$ cat config.mk
export PLATFORM = asap7
export DESIGN_NAME = shift_req_ctrl_flat
export DESIGN_NICKNAME = d
export VERILOG_FILES = /design/src/rtl/shift_req_ctrl_if.sv /design/src/rtl/shift_req_ctrl.sv /design/src/flat_wrapper.sv
export SDC_FILE = /design/constraint.sdc
export NUM_CORES = 1
export LEC_CHECK = 0
export ABC_AREA = 1
export BUFFER_PORTS_ARGS = -buffer_cell BUFx2_ASAP7_75t_R
export CORE_ASPECT_RATIO = 1.4
export CORE_MARGIN = 1.2
export CORE_UTILIZATION = 30
export CORNER = BC
export CTS_BUF_LIST = BUFx2_ASAP7_75t_R
export DETAILED_ROUTE_END_ITERATION = 16
export GPL_TIMING_DRIVEN = 0
export PLACE_DENSITY = 0.58
export SYNTH_ARGS = -nofsm -noshare
export SYNTH_HDL_FRONTEND = slang
export SYNTH_SLANG_ARGS = --single-unit
export TNS_END_PERCENT = 50
$ cat constraint.sdc
# times in ps, capacitances in fF
create_clock -name clk -period 240 [get_ports clk]
set_input_delay 0 -clock clk [delete_from_list [all_inputs] [get_ports clk]]
set_output_delay 0 -clock clk [all_outputs]
set_load 5 [all_outputs]
$ cat src/rtl/shift_req_ctrl_if.sv
// +----------------------------------------------------------------------------+
// | Module      : shift_req_if                                                 |
// | Description : Request (valid/ready) and result (valid/ready) channels of    |
// |               the shift request controller.                                |
// | Revision    : 1.0 - initial release                                        |
// +----------------------------------------------------------------------------+
`default_nettype none

interface shift_req_if #(
    parameter int WIDTH = 4,
    parameter int CNT_W = 4
);
    logic             in_valid;
    logic             in_ready;
    logic [WIDTH-1:0] in_num;
    logic [CNT_W-1:0] in_count;
    logic             in_op;
    logic             out_valid;
    logic             out_ready;
    logic [WIDTH-1:0] out_data;
    logic             out_ovf;

    modport master (
        output in_valid, in_num, in_count, in_op, out_ready,
        input  in_ready, out_valid, out_data, out_ovf
    );

    modport slave (
        input  in_valid, in_num, in_count, in_op, out_ready,
        output in_ready, out_valid, out_data, out_ovf
    );
endinterface

`default_nettype wire

$ cat src/rtl/shift_req_ctrl.sv
// +----------------------------------------------------------------------------+
// | Module      : shift_req_ctrl                                               |
// | Description : Command FIFO and result register around the combinational    |
// |               shifter. Optional macro SHIFT_REQ_STATS_EN adds done_cnt.    |
// | Revision    : 1.0 - initial release                                        |
// +----------------------------------------------------------------------------+
`default_nettype none

module shift_req_ctrl #(
    parameter int WIDTH = 4,
    parameter int DEPTH = 2,
    parameter int CNT_W = 4
) (
    input  wire logic             clk,
    input  wire logic             rst,
    input  wire logic             flush,
    shift_req_if.slave            bus,
    output logic      [WIDTH-1:0] sh_num,
    output logic      [CNT_W-1:0] sh_count,
    output logic                  sh_op,
    input  wire logic [WIDTH-1:0] sh_o
`ifdef SHIFT_REQ_STATS_EN
    ,
    output logic      [7:0]       done_cnt
`endif
);

    localparam int c_IDX_W = $clog2(DEPTH);
    localparam int c_PTR_W = c_IDX_W + 1;

    typedef enum logic [0:0] {
        OUT_EMPTY = 1'b0,
        OUT_FULL  = 1'b1
    } state_t;

    state_t             r_state;
    state_t             w_state_nxt;

    logic [WIDTH-1:0]   r_num_mem   [DEPTH];
    logic [CNT_W-1:0]   r_count_mem [DEPTH];
    logic               r_op_mem    [DEPTH];

    logic [c_PTR_W-1:0] r_wr_ptr;
    logic [c_PTR_W-1:0] r_rd_ptr;
    logic [c_PTR_W-1:0] w_occ;
    logic [c_IDX_W-1:0] w_wr_idx;
    logic [c_IDX_W-1:0] w_rd_idx;
    logic               w_empty;
    logic               w_full;
    logic               w_push;
    logic               w_pop;

    logic [CNT_W:0]     w_cnt_ext;
    logic [CNT_W:0]     w_mag;
    logic               w_ovf;

    logic [WIDTH-1:0]   r_out_data;
    logic               r_out_ovf;

    assign w_occ    = r_wr_ptr - r_rd_ptr;
    assign w_empty  = (r_wr_ptr == r_rd_ptr);
    assign w_full   = (w_occ == c_PTR_W'(DEPTH));
    assign w_wr_idx = r_wr_ptr[c_IDX_W-1:0];
    assign w_rd_idx = r_rd_ptr[c_IDX_W-1:0];

    // A full FIFO refuses pushes even when a pop happens on the same edge.
    assign bus.in_ready = !w_full;
    assign w_push       = bus.in_valid && !w_full && !flush;

    assign sh_num   = r_num_mem[w_rd_idx];
    assign sh_count = r_count_mem[w_rd_idx];
    assign sh_op    = r_op_mem[w_rd_idx];

    // Magnitude is one bit wider so the most negative count does not wrap.
    assign w_cnt_ext = {sh_count[CNT_W-1], sh_count};
    assign w_mag     = sh_count[CNT_W-1] ? (~w_cnt_ext + (CNT_W+1)'(1)) : w_cnt_ext;
    assign w_ovf     = (w_mag >= (CNT_W+1)'(WIDTH));

    always_ff @(posedge clk or posedge rst) begin
        if (rst) begin
            r_wr_ptr <= '0;
            r_rd_ptr <= '0;
            for (int i = 0; i < DEPTH; i++) begin
                r_num_mem[i]   <= '0;
                r_count_mem[i] <= '0;
                r_op_mem[i]    <= 1'b0;
            end
        end else if (flush) begin
            r_wr_ptr <= '0;
            r_rd_ptr <= '0;
        end else begin
            if (w_push) begin
                r_num_mem[w_wr_idx]   <= bus.in_num;
                r_count_mem[w_wr_idx] <= bus.in_count;
                r_op_mem[w_wr_idx]    <= bus.in_op;
                r_wr_ptr              <= r_wr_ptr + c_PTR_W'(1);
            end
            if (w_pop) begin
                r_rd_ptr <= r_rd_ptr + c_PTR_W'(1);
            end
        end
    end

    always_ff @(posedge clk or posedge rst) begin
        if (rst) begin
            r_state <= OUT_EMPTY;
        end else begin
            r_state <= w_state_nxt;
        end
    end

    always_comb begin
        w_state_nxt = r_state;
        w_pop       = 1'b0;
        case (r_state)
            OUT_EMPTY: begin
                if (!w_empty) begin
                    w_pop       = 1'b1;
                    w_state_nxt = OUT_FULL;
                end
            end
            OUT_FULL: begin
                if (bus.out_ready) begin
                    if (!w_empty) begin
                        w_pop = 1'b1;
                    end else begin
                        w_state_nxt = OUT_EMPTY;
                    end
                end
            end
            default: w_state_nxt = OUT_EMPTY;
        endcase
        if (flush) begin
            w_pop       = 1'b0;
            w_state_nxt = OUT_EMPTY;
        end
    end

    always_ff @(posedge clk or posedge rst) begin
        if (rst) begin
            r_out_data <= '0;
            r_out_ovf  <= 1'b0;
        end else if (flush) begin
            r_out_data <= '0;
            r_out_ovf  <= 1'b0;
        end else if (w_pop) begin
            r_out_data <= sh_o;
            r_out_ovf  <= w_ovf;
        end
    end

    assign bus.out_valid = (r_state == OUT_FULL);
    assign bus.out_data  = r_out_data;
    assign bus.out_ovf   = r_out_ovf;

`ifdef SHIFT_REQ_STATS_EN
    logic [7:0] r_done_cnt;

    always_ff @(posedge clk or posedge rst) begin
        if (rst) begin
            r_done_cnt <= '0;
        end else if (flush) begin
            r_done_cnt <= '0;
        end else if (bus.out_valid && bus.out_ready && (r_done_cnt != 8'hFF)) begin
            r_done_cnt <= r_done_cnt + 8'd1;
        end
    end

    assign done_cnt = r_done_cnt;
`endif

endmodule

`default_nettype wire

$ cat src/flat_wrapper.sv
// flat-port wrapper written by rule: the top's interface ports become plain ports
module shift_req_ctrl_flat 
#(
    parameter int WIDTH = 4,
    parameter int DEPTH = 2,
    parameter int CNT_W = 4
)
  (clk, rst, flush, sh_num, sh_count, sh_op, sh_o, bus_in_valid, bus_in_num, bus_in_count, bus_in_op, bus_out_ready, bus_in_ready, bus_out_valid, bus_out_data, bus_out_ovf);
  shift_req_if #(.WIDTH(WIDTH), .CNT_W(CNT_W)) bus_i ();
  input  wire logic clk;
  input  wire logic rst;
  input  wire logic flush;
  output logic      [WIDTH-1:0] sh_num;
  output logic      [CNT_W-1:0] sh_count;
  output logic sh_op;
  input  wire logic [WIDTH-1:0] sh_o;
  input wire logic [$bits(bus_i.in_valid)-1:0] bus_in_valid;
  input wire logic [$bits(bus_i.in_num)-1:0] bus_in_num;
  input wire logic [$bits(bus_i.in_count)-1:0] bus_in_count;
  input wire logic [$bits(bus_i.in_op)-1:0] bus_in_op;
  input wire logic [$bits(bus_i.out_ready)-1:0] bus_out_ready;
  output wire logic [$bits(bus_i.in_ready)-1:0] bus_in_ready;
  output wire logic [$bits(bus_i.out_valid)-1:0] bus_out_valid;
  output wire logic [$bits(bus_i.out_data)-1:0] bus_out_data;
  output wire logic [$bits(bus_i.out_ovf)-1:0] bus_out_ovf;
  assign bus_i.in_valid = bus_in_valid;
  assign bus_i.in_num = bus_in_num;
  assign bus_i.in_count = bus_in_count;
  assign bus_i.in_op = bus_in_op;
  assign bus_i.out_ready = bus_out_ready;
  assign bus_in_ready = bus_i.in_ready;
  assign bus_out_valid = bus_i.out_valid;
  assign bus_out_data = bus_i.out_data;
  assign bus_out_ovf = bus_i.out_ovf;
  shift_req_ctrl #(.WIDTH(WIDTH), .DEPTH(DEPTH), .CNT_W(CNT_W)) u_core (.clk(clk), .rst(rst), .flush(flush), .bus(bus_i), .sh_num(sh_num), .sh_count(sh_count), .sh_op(sh_op), .sh_o(sh_o));
endmodule
==> results of run 1 <==
==> metrics by stage <==
step	setup slack, ps	hold slack, ps	std cells	total power, W
global placement	60.1	14.3	331	0.000969
CTS	30.1	0.215	387	0.00108
global route	23.1	0.0295	389	0.00112
floorplan	71.9	-5.97	218	0.000857
detailed placement	60.5	14.6	331	0.000971
finish	31.5	-1.08	389	0.00107
==> area by class of cell <==
class,instances,share of cell area
buffer,9,0.0328
clock buffer,3,0.00599
tap,80,0.0639
sequential,28,0.291
timing repair buffer,87,0.174
tie,28,0.0336
multi-input combinational,127,0.366
inverter,26,0.0316
clock inverter,1,0.00200
==> registers in the layout, summed over array words and instances (netlist names) <==
signal,cells
u_core.r_wr_ptr,2
u_core.r_rd_ptr,2
u_core.r_op_mem,2
u_core.r_num_mem,8
u_core.r_count_mem,8
u_core.bus.out_valid,1
u_core.bus.out_data,4
u_core.bus.out_ovf,1
==> timing repair <==
item                       4_1_cts  5_1_grt
setup endpoints to repair        0        0
setup buffers                    0        0
gates resized for setup          0        0
hold buffers                    52        2
hold endpoints to repair        28        2
==> worst max-delay path by stage <==
stage                                              start                               to  slack, ps  depth (start not counted)
final                     u_core.r_rd_ptr[0]$_DFFE_PP0P_                        sh_num[0]         32                          6
after detailed placement  u_core.r_rd_ptr[1]$_DFFE_PP0P_  u_core.r_num_mem[7]$_DFFE_PP0P_         61                          6
after floorplan           u_core.r_rd_ptr[1]$_DFFE_PP0P_  u_core.r_num_mem[0]$_DFFE_PP0P_         72                          6
after global routing      u_core.r_rd_ptr[0]$_DFFE_PP0P_                        sh_num[0]         23                          6
after CTS                 u_core.r_rd_ptr[0]$_DFFE_PP0P_                        sh_num[0]         30                          6
after global placement    u_core.r_rd_ptr[1]$_DFFE_PP0P_  u_core.r_num_mem[7]$_DFFE_PP0P_         60                          6
==> kinds of logic (layout without fill, tap and decap cells) <==
kind of cell	count (synthesis)	after routing	share of synthesized area
AOI/OAI and AO/OA	22	22	0.0858
other	1	28	0.00166
DFF	28	28	0.403
and+or+nand+nor	99	99	0.384
xor gates and xnor gates	6	6	0.0371
buffers and inverters	35	126	0.0891
==> cell usage in the layout, fill, tap and decap left out, types with 2 or more instances in the layout <==
cell type and instances:
NAND3x1 19, AOI21x1 5, TIEHIx1 28, DFFASRHQNx1 28
NOR2x1 10, BUFx2 92, INVx1 25, NAND2x1 69
BUFx3 3, OAI21x1 6, AO21x1 10, BUFx12f 2
XOR2x2 4
==> layer usage <==
layer / vias up / track usage
M2: 1009 / 0.0852
M4: 27 / 0.00965
M1: 784 / -
M6: 0 / 0
M7: - / 0
M3: 69 / 0.103
M5: 0 / 0.0209
==> power by group through the flow <==
stage / clock network [W] / logic, W / registers, W
3_5_place_dp: 0 / 0.000652 / 0.000320
5_1_grt: 0.0000828 / 0.000720 / 0.000317
3_3_place_gp: 0 / 0.000651 / 0.000319
4_1_cts: 0.0000780 / 0.000689 / 0.000314
2_1_floorplan: 0 / 0.000541 / 0.000316
6_report: 0.0000770 / 0.000684 / 0.000313
==> worst max-delay path, delay by kind of cell (launching register included) <==
family                 cells  cell delay, ps
AND/OR/NAND/NOR            1              10
AO/OA/AOI/OAI              1              17
buffers and inverters      4              93
flip-flops                 1              47
==> flow_metrics.env, run 1 <==
export IMPL_cp_slowest_stage_delay_ps=47
export IMPL_fin_util=0.432
export IMPL_synthTopCellsByArea="DFFASRHQNx1 40%, NAND2x1 23%, NAND3x1 12%"
export IMPL_track_usage=0.0453
export IMPL_p_int_w=0.000557
export IMPL_fin_skew_ps=4.44
export IMPL_fin_area_um2=36.5
export IMPL_multi_input_area_um2=13.3
export IMPL_grt_pass1_wl_um=816
export IMPL_ys_types=20
export IMPL_cap_violations=0
export IMPL_clock_sinks=28
export IMPL_setup_viol=0
export IMPL_io_buffers=33
export IMPL_r2r_slack_ps=51
export IMPL_critPathLaunchType="flip-flop"
export IMPL_htreeDepth=1
export IMPL_p_clk_frac=0.072
export IMPL_tritoncts="built"
export IMPL_drive_gt1_frac=0.350
export IMPL_die_area_um2=139
export IMPL_status="finished with violations"
export IMPL_grt_pass1_vias=1871
export IMPL_placed_area_um2=32.3
export IMPL_synth_cells=191
export IMPL_fin_crit_ps=208
export IMPL_wire_per_inst_um=1.25
export IMPL_crit_top_cell="BUFx2"
export IMPL_regArea_um2=10.6
export IMPL_synth_most_common_cell="NAND2x1"
export IMPL_ant_nets=0
export IMPL_nFillCells=489
export IMPL_combPwrFrac=0.637
export IMPL_nets=328
export IMPL_drc=0
export IMPL_slew_headroom=0.448
export IMPL_initial_core_util=0.312
export IMPL_worstPathArrival_ps=208
export IMPL_die_w_um=10.3
export IMPL_synthFlopType="DFFASRHQNx1"
export IMPL_fin_setup_tns_ps=0
export IMPL_async_flop_share=1.00
export IMPL_power_per_cell_area_nw_per_um2=29400
export IMPL_ys_ff_latch=28
export IMPL_period_share=0.869
export IMPL_worstReg2RegStart="u_core.r_rd_ptr[1]$_DFFE_PP0P_"
export IMPL_cts_buffer_depth=2
export IMPL_pwr_share_seq=0.292
export IMPL_path_max_fanout=10
export IMPL_m3_length_um=264
export IMPL_critPathKind="flip-flop to primary output"
export IMPL_worst_pin_slew_ps=177
export IMPL_drtIter0Drc=15
export IMPL_syn_cell_area_um2=26.3
export IMPL_cts_clk_slew_worst_paths_ps=38
export IMPL_crit_chain="BUFx4f, BUFx3, BUFx2, NOR2x1, AO21x1, BUFx2"
export IMPL_ios=34
export IMPL_peakVddDrop_uv=5420
export IMPL_timing_rr_end="u_core.bus.out_data[2]$_DFFE_PP0P_"
export IMPL_fmax_mhz=4800
export IMPL_synth_commonest_cells="69 x NAND2x1, 28 x DFFASRHQNx1, 25 x INVx1, 19 x NAND3x1"
export IMPL_die_h_um=13.5
export IMPL_hold_slack_ps=-1.08
export IMPL_grt_max_degree=29
export IMPL_swShare=0.481
export IMPL_vias=1889
export IMPL_syn_area_per_cell_um2=0.138
export IMPL_crit_slowest_cell="DFFASRHQNx1"
export IMPL_wirelength_um=487
export IMPL_power_switching_w=0.000517
export IMPL_num_rows=40
export IMPL_drv_slew=0
export IMPL_grt_overflow_total=0
export IMPL_dr_max_layer_used="M5"
export IMPL_hold_viol_final=9
export IMPL_p_leak_nw=18.7
export IMPL_worst_setup_path_end_kind="primary output"
export IMPL_yosys_area_top_type="DFFASRHQNx1"
export IMPL_hpwl_um=346
export IMPL_vias_per_cell=4.86
export IMPL_yosys_warnings=1
export IMPL_routed_wl_m4_um=24
export IMPL_numCtsBuffers=3
export IMPL_violations="hold timing"
export IMPL_clk_latency_ps=40
export IMPL_rsz0062_at_grt="false"
export IMPL_core_area_um2=84.6
export IMPL_synth_top_area_share=0.403
export IMPL_yosysSeqAreaShare=0.403
export IMPL_cp_required_ps=240
export IMPL_drt_pass1_iter_count=2
export IMPL_worst_r2r_cell_count=7
export IMPL_wl_m2_um=170
export IMPL_holdCritPathClass="input pin to asynchronous set/reset pin"
export IMPL_place_gp_congestion=0.511
export IMPL_cts_root_buf="BUFx2"
export IMPL_syn_to_final_growth_pct=38.5
export IMPL_diodes=0
No activity file was read; power rests on OpenSTA's default activity.
==> run 2: changes to the inputs <==
--- a/config.mk
+++ b/config.mk
@@ -7,7 +7,6 @@
 export LEC_CHECK = 0
 export ABC_AREA = 1
 export BUFFER_PORTS_ARGS = -buffer_cell BUFx2_ASAP7_75t_R
-export CORE_ASPECT_RATIO = 1.4
 export CORE_MARGIN = 1.2
 export CORE_UTILIZATION = 30
 export CORNER = BC
==> run 2 against run 1 <==
Net effect: the flow now finishes without violations; register-to-register slack about the same; combinational power down 2%; non-clock buffer count down 11; design area down 3.4%; die area down 0.46%; critical path depth unchanged; maximum frequency up 0.70%; worst hold slack better by 2.5 ps; first-iteration DRC count rose to 4.2 times the previous value; setup slack better by 1.5 ps; critical path type unchanged; critical endpoint unchanged.
==> flow_metrics.env, run 2 (synthesis gave the netlist of run 1 again) <==
export IMPL_grt_max_degree=29
export IMPL_vias_per_cell=4.98
export IMPL_clk_latency_ps=37
export IMPL_drt_pass1_iter_count=3
export IMPL_drv_slew=0
export IMPL_cp_required_ps=240
export IMPL_fin_setup_tns_ps=0
export IMPL_worst_setup_path_end_kind="primary output"
export IMPL_grt_pass1_wl_um=774
export IMPL_crit_slowest_cell="DFFASRHQNx1"
export IMPL_diodes=0
export IMPL_worst_pin_slew_ps=174
export IMPL_crit_top_cell="BUFx2"
export IMPL_critPathLaunchType="flip-flop"
export IMPL_routed_wl_m4_um=26
export IMPL_ant_nets=0
export IMPL_grt_overflow_total=0
export IMPL_place_gp_congestion=0.540
export IMPL_m3_length_um=222
export IMPL_hold_viol_final=0
export IMPL_fin_skew_ps=3.20
export IMPL_hold_slack_ps=1.41
export IMPL_fin_ws_ps=33.0
export IMPL_hpwl_um=345
export IMPL_dp_cells=319
export IMPL_cp_slowest_stage_delay_ps=46
export IMPL_num_rows=34
export IMPL_fin_crit_ps=207
export IMPL_placed_area_um2=31.9
export IMPL_die_w_um=11.8
export IMPL_path_max_fanout=10
export IMPL_nFillCells=492
export IMPL_cap_violations=0
export IMPL_die_h_um=11.8
export IMPL_grt_pass1_vias=1800
export IMPL_drc=0
export IMPL_ctsResizeCount=0
export IMPL_drtIter0Drc=63
export IMPL_cts_clk_slew_worst_paths_ps=33
export IMPL_htreeDepth=1
export IMPL_holdCritPathClass="input pin to flip-flop"
export IMPL_rsz0062_at_grt="false"
export IMPL_wl_m2_um=193
export IMPL_wirelength_um=465
export IMPL_ctsHoldBuffers=42
export IMPL_p_leak_nw=17.8
export IMPL_cts_root_buf="BUFx2"
export IMPL_syn_to_final_growth_pct=33.9
export IMPL_dp_slack_ps=58.3
export IMPL_critPathKind="flip-flop to primary output"
export IMPL_die_area_um2=139
export IMPL_setup_viol=0
export IMPL_worstPathArrival_ps=207
export IMPL_crit_chain="BUFx4f, BUFx3, BUFx2, NOR2x1, AO21x1, BUFx2"
export IMPL_fmax_mhz=4830
export IMPL_peakVddDrop_uv=5730
export IMPL_fin_area_um2=35.3
export IMPL_wire_per_inst_um=1.27
export IMPL_ios=34
export IMPL_final_cell_mix="81 x BUFx2, 69 x NAND2x1, 28 x DFFASRHQNx1, 28 x TIEHIx1, 25 x INVx1"
export IMPL_cts_buffer_depth=2
export IMPL_tritoncts="built"
export IMPL_mostFrequentLayoutCell="BUFx2"
export IMPL_numCtsBuffers=3
export IMPL_track_usage=0.0439
export IMPL_slew_headroom=0.457
export IMPL_status="finished clean"
export IMPL_core_area_um2=85.3
export IMPL_initial_core_util=0.309
export IMPL_cts_setup_buffers=0
export IMPL_vias=1819
export IMPL_period_share=0.863
export IMPL_clock_sinks=28
export IMPL_nets=317
export IMPL_instances_no_fill=365
export IMPL_io_buffers=33
export IMPL_drive_gt1_frac=0.323
export IMPL_power_per_cell_area_nw_per_um2=29800
==> run 2: metal layers <==
| metal | GRT usage | part of all wire | vias to the layer above |
|---|---|---|---|
| M2 | 0.0990 | 0.42 | 971 |
| M1 | - | - | 761 |
| M5 | 0.0186 | 0.049 | 0 |
| M7 | 0 | 0 | - |
| M6 | 0 | 0 | 0 |
| M3 | 0.0878 | 0.48 | 65 |
| M4 | 0.00844 | 0.056 | 22 |
==> run 2: worst max-delay path: cells and delay by family, from the launching register on <==
family,cells,cell delay (ps)
AND/OR/NAND/NOR,1,10
AO/OA/AOI/OAI,1,17
flip-flops,1,46
buffers and inverters,4,93
==> run 2: through the flow <==
step / power [W] / utilization
2_1_floorplan: 0.000857 / -
3_3_place_gp: 0.000968 / 0.374
3_5_place_dp: 0.000972 / 0.374
4_1_cts: 0.00106 / 0.413
5_1_grt: 0.00110 / 0.414
6_report: 0.00105 / 0.414
==> run 2: path summary, 6_finish.rpt <==
kind,from,end,slack (ps),depth (start not counted)
min reg2reg,u_core.r_num_mem[3]$_DFFE_PP0P_,u_core.r_num_mem[3]$_DFFE_PP0P_,48,2
min,bus_in_count[0],u_core.r_count_mem[4]$_DFFE_PP0P_,1,5
max in group asynchronous,rst,u_core.r_count_mem[7]$_DFFE_PP0P_,210,2
min in group asynchronous,rst,u_core.r_num_mem[6]$_DFFE_PP0P_,2,2
max,u_core.r_rd_ptr[0]$_DFFE_PP0P_,sh_num[0],33,6
max reg2reg,u_core.r_rd_ptr[1]$_DFFE_PP0P_,u_core.r_op_mem[1]$_DFFE_PP0P_,51,6
==> run 2: where the power goes <==
| group | total [W] | internal (W) | switching [W] | leakage (nW) |
|---|---|---|---|---|
| sequential | 0.000314 | 0.000276 | 0.0000378 | 3.13 |
| combinational | 0.000669 | 0.000253 | 0.000417 | 14.6 |
| clock | 0.0000681 | 0.0000173 | 0.0000509 | 0.130 |
==> run 2: cell type report <==
type	instances	area [µm²]	area share
Tap cell	68	1.98	0.0562
Tie cell	28	1.22	0.0347
Inverter	26	1.15	0.0327
Clock buffer	3	0.219	0.00620
Multi-Input combinational cell	127	13.3	0.378
Buffer	9	1.20	0.0339
Timing Repair Buffer	76	5.54	0.157
Sequential cell	28	10.6	0.301
==> run 3: changes to the inputs <==
--- a/config.mk
+++ b/config.mk
@@ -5,7 +5,6 @@
 export SDC_FILE = /design/constraint.sdc
 export NUM_CORES = 1
 export LEC_CHECK = 0
-export ABC_AREA = 1
 export BUFFER_PORTS_ARGS = -buffer_cell BUFx2_ASAP7_75t_R
 export CORE_MARGIN = 1.2
 export CORE_UTILIZATION = 30
==> run 3 against run 2 <==
Net effect: via count fell by 4.3%; register-to-register slack improved by 9 ps; largest power group unchanged; critical path type unchanged; final cell count fell by 12%; sequential power grew 4%.
==> flow_metrics.env, run 3 <==
export IMPL_status="finished clean"
export IMPL_die_w_um=11.0
export IMPL_hpwl_um=323
export IMPL_syn_area_per_cell_um2=0.139
export IMPL_place_gp_congestion=0.514
export IMPL_p_leak_nw=14.7
export IMPL_grt_pass1_wl_um=766
export IMPL_die_area_um2=122
export IMPL_syn_cell_area_um2=22.3
export IMPL_synthTopCellsByArea="DFFASRHQNx1 48%, OA21x2 13%, OR3x1 8.2%"
export IMPL_fin_ws_ps=40.5
export IMPL_fin_setup_tns_ps=0
export IMPL_grt_pass1_vias=1632
export IMPL_path_max_fanout=10
export IMPL_vias_per_cell=5.40
export IMPL_period_share=0.831
export IMPL_fin_crit_ps=199
export IMPL_rsz0062_at_grt="false"
export IMPL_fmax_mhz=5010
export IMPL_initial_core_util=0.313
export IMPL_die_h_um=11.0
export IMPL_vias=1740
export IMPL_nets=280
export IMPL_setup_viol=0
export IMPL_fin_area_um2=30.6
export IMPL_yosysSeqAreaShare=0.476
export IMPL_critPathLaunchType="flip-flop"
export IMPL_nFillCells=383
export IMPL_wire_per_inst_um=1.47
export IMPL_placed_area_um2=27.7
export IMPL_drtIter0Drc=30
export IMPL_ys_types=27
export IMPL_core_area_um2=71.4
export IMPL_dp_cells=283
export IMPL_async_flop_share=1.00
export IMPL_cts_root_buf="BUFx2"
export IMPL_grt_max_degree=29
export IMPL_numCtsBuffers=3
export IMPL_htreeDepth=1
export IMPL_cp_required_ps=240
export IMPL_ios=34
export IMPL_diodes=0
export IMPL_slew_headroom=0.453
export IMPL_cts_clk_slew_worst_paths_ps=34
export IMPL_critPathKind="flip-flop to primary output"
export IMPL_instances_no_fill=322
export IMPL_holdCritPathClass="input pin to asynchronous set/reset pin"
export IMPL_cap_violations=0
export IMPL_drv_slew=0
export IMPL_peakVddDrop_uv=5070
export IMPL_num_rows=31
export IMPL_yosys_warnings=1
export IMPL_drt_pass1_iter_count=4
export IMPL_fin_skew_ps=3.33
export IMPL_cts_buffer_depth=2
export IMPL_syn_to_final_growth_pct=36.9
export IMPL_wirelength_um=473
export IMPL_synth_commonest_cells="28 x DFFASRHQNx1, 28 x INVx1, 28 x OA21x2, 21 x OR3x1, 17 x NAND2x1"
export IMPL_worstReg2RegStart="u_core.r_rd_ptr[1]$_DFFE_PP0P_"
export IMPL_tritoncts="built"
export IMPL_clk_latency_ps=38
export IMPL_drive_gt1_frac=0.485
export IMPL_synth_top_area_share=0.476
export IMPL_worstPathArrival_ps=200
export IMPL_dp_slack_ps=65.0
export IMPL_hold_viol_final=0
export IMPL_ctsResizeCount=0
export IMPL_critPathLaunch="u_core.r_rd_ptr[0]$_DFFE_PP0P_"
export IMPL_worst_setup_path_end_kind="primary output"
export IMPL_io_buffers=33
export IMPL_ys_ff_latch=28
export IMPL_synth_cells=161
export IMPL_hold_slack_ps=0.0831
export IMPL_drc=0
export IMPL_worst_pin_slew_ps=175
export IMPL_final_cell_mix="76 x BUFx2, 28 x INVx1, 28 x OA21x2, 28 x DFFASRHQNx1, 28 x TIEHIx1"
export IMPL_yosys_area_top_type="DFFASRHQNx1"
export IMPL_synthFlopType="DFFASRHQNx1"
export IMPL_mostFrequentLayoutCell="BUFx2"
export IMPL_ant_nets=0
export IMPL_power_per_cell_area_nw_per_um2=30900
export IMPL_track_usage=0.0481
export IMPL_clock_sinks=28
export IMPL_grt_overflow_total=0
-- run 3: cell types whose count changed after synthesis, moves of 5 or more --
cell,previous run,this run
OA21x2,1,28
AO21x1,10,1
NAND2x1,69,17
NOR2x1,10,2
OA211x2,0,7
NAND3x1,19,1
OAI21x1,6,1
OR3x1,0,21
-- run 3: critical path, stage by stage (launching register included) --
cell,delay [ps]
DFFASRHQNx1,47
BUFx6f,18
BUFx4f,20
BUFx2,28
NAND2x1,11
OA21x2,16
BUFx2,19
-- run 3: logic make-up after synthesis --
kind of cell    Yosys count  share of synthesized area
simple gates             49                      0.201
compound gates           41                      0.197
xor+xnor                  4                     0.0294
buf+inv                  38                     0.0954
flops                    28                      0.476
other cells               1                    0.00196
-- run 3: what timing repair did --
| item | in CTS | in global routing |
|---|---|---|
| hold buffers | 31 | 5 |
| setup buffers | 0 | 0 |
| endpoints found under the hold margin | 27 | 5 |
-- run 3: layout make-up --
cell class | instances | area, µm² | area share
plain buffers | 8 | 0.787 | 0.0258
clock buffers | 3 | 0.219 | 0.00716
inverters | 30 | 1.34 | 0.0439
multi-input cells | 94 | 9.54 | 0.312
flip-flops and latches | 28 | 10.6 | 0.347
well taps | 62 | 1.81 | 0.0592
tie cells | 28 | 1.22 | 0.0401
repair buffers | 69 | 5.03 | 0.165
-- run 3: where the power goes --
group	internal [W]	switching, W	leakage, nW	total [W]
Combinational	0.000265	0.000285	11.3	0.000551
Sequential	0.000276	0.0000489	3.29	0.000325
Clock	0.0000173	0.0000508	0.130	0.0000681
-- run 3: worst paths after layout --
kind | endpoint | slack [ps] | cells past startpoint
max reg2reg | u_core.r_num_mem[6]$_DFFE_PP0P_ | 60 | 5
max | sh_count[1] | 41 | 6
min reg2reg | u_core.r_num_mem[3]$_DFFE_PP0P_ | 50 | 2
max in group asynchronous | u_core.r_count_mem[7]$_DFFE_PP0P_ | 211 | 2
min | u_core.r_num_mem[3]$_DFFE_PP0P_ | 0.08 | 2
min in group clk | u_core.bus.out_valid$_DFF_PP0_ | 0.8 | 4
-- run 3: per-layer routing --
layer	vias up	wire length [µm]	global-route usage
M7	-	0	0
M4	25	25	0.00980
M1	687	-	-
M5	0	30	0.0230
M2	950	195	0.109
M6	0	0	0
M3	78	223	0.0931
-- run 3: per-stage QoR --
| step | util | total power (W) |
|---|---|---|
| 5_1_grt | 0.428 | 0.000981 |
| 4_1_cts | 0.423 | 0.000949 |
| 2_1_floorplan | - | 0.000770 |
| 6_report | 0.428 | 0.000944 |
| 3_5_place_dp | 0.388 | 0.000871 |
| 3_3_place_gp | 0.388 | 0.000870 |
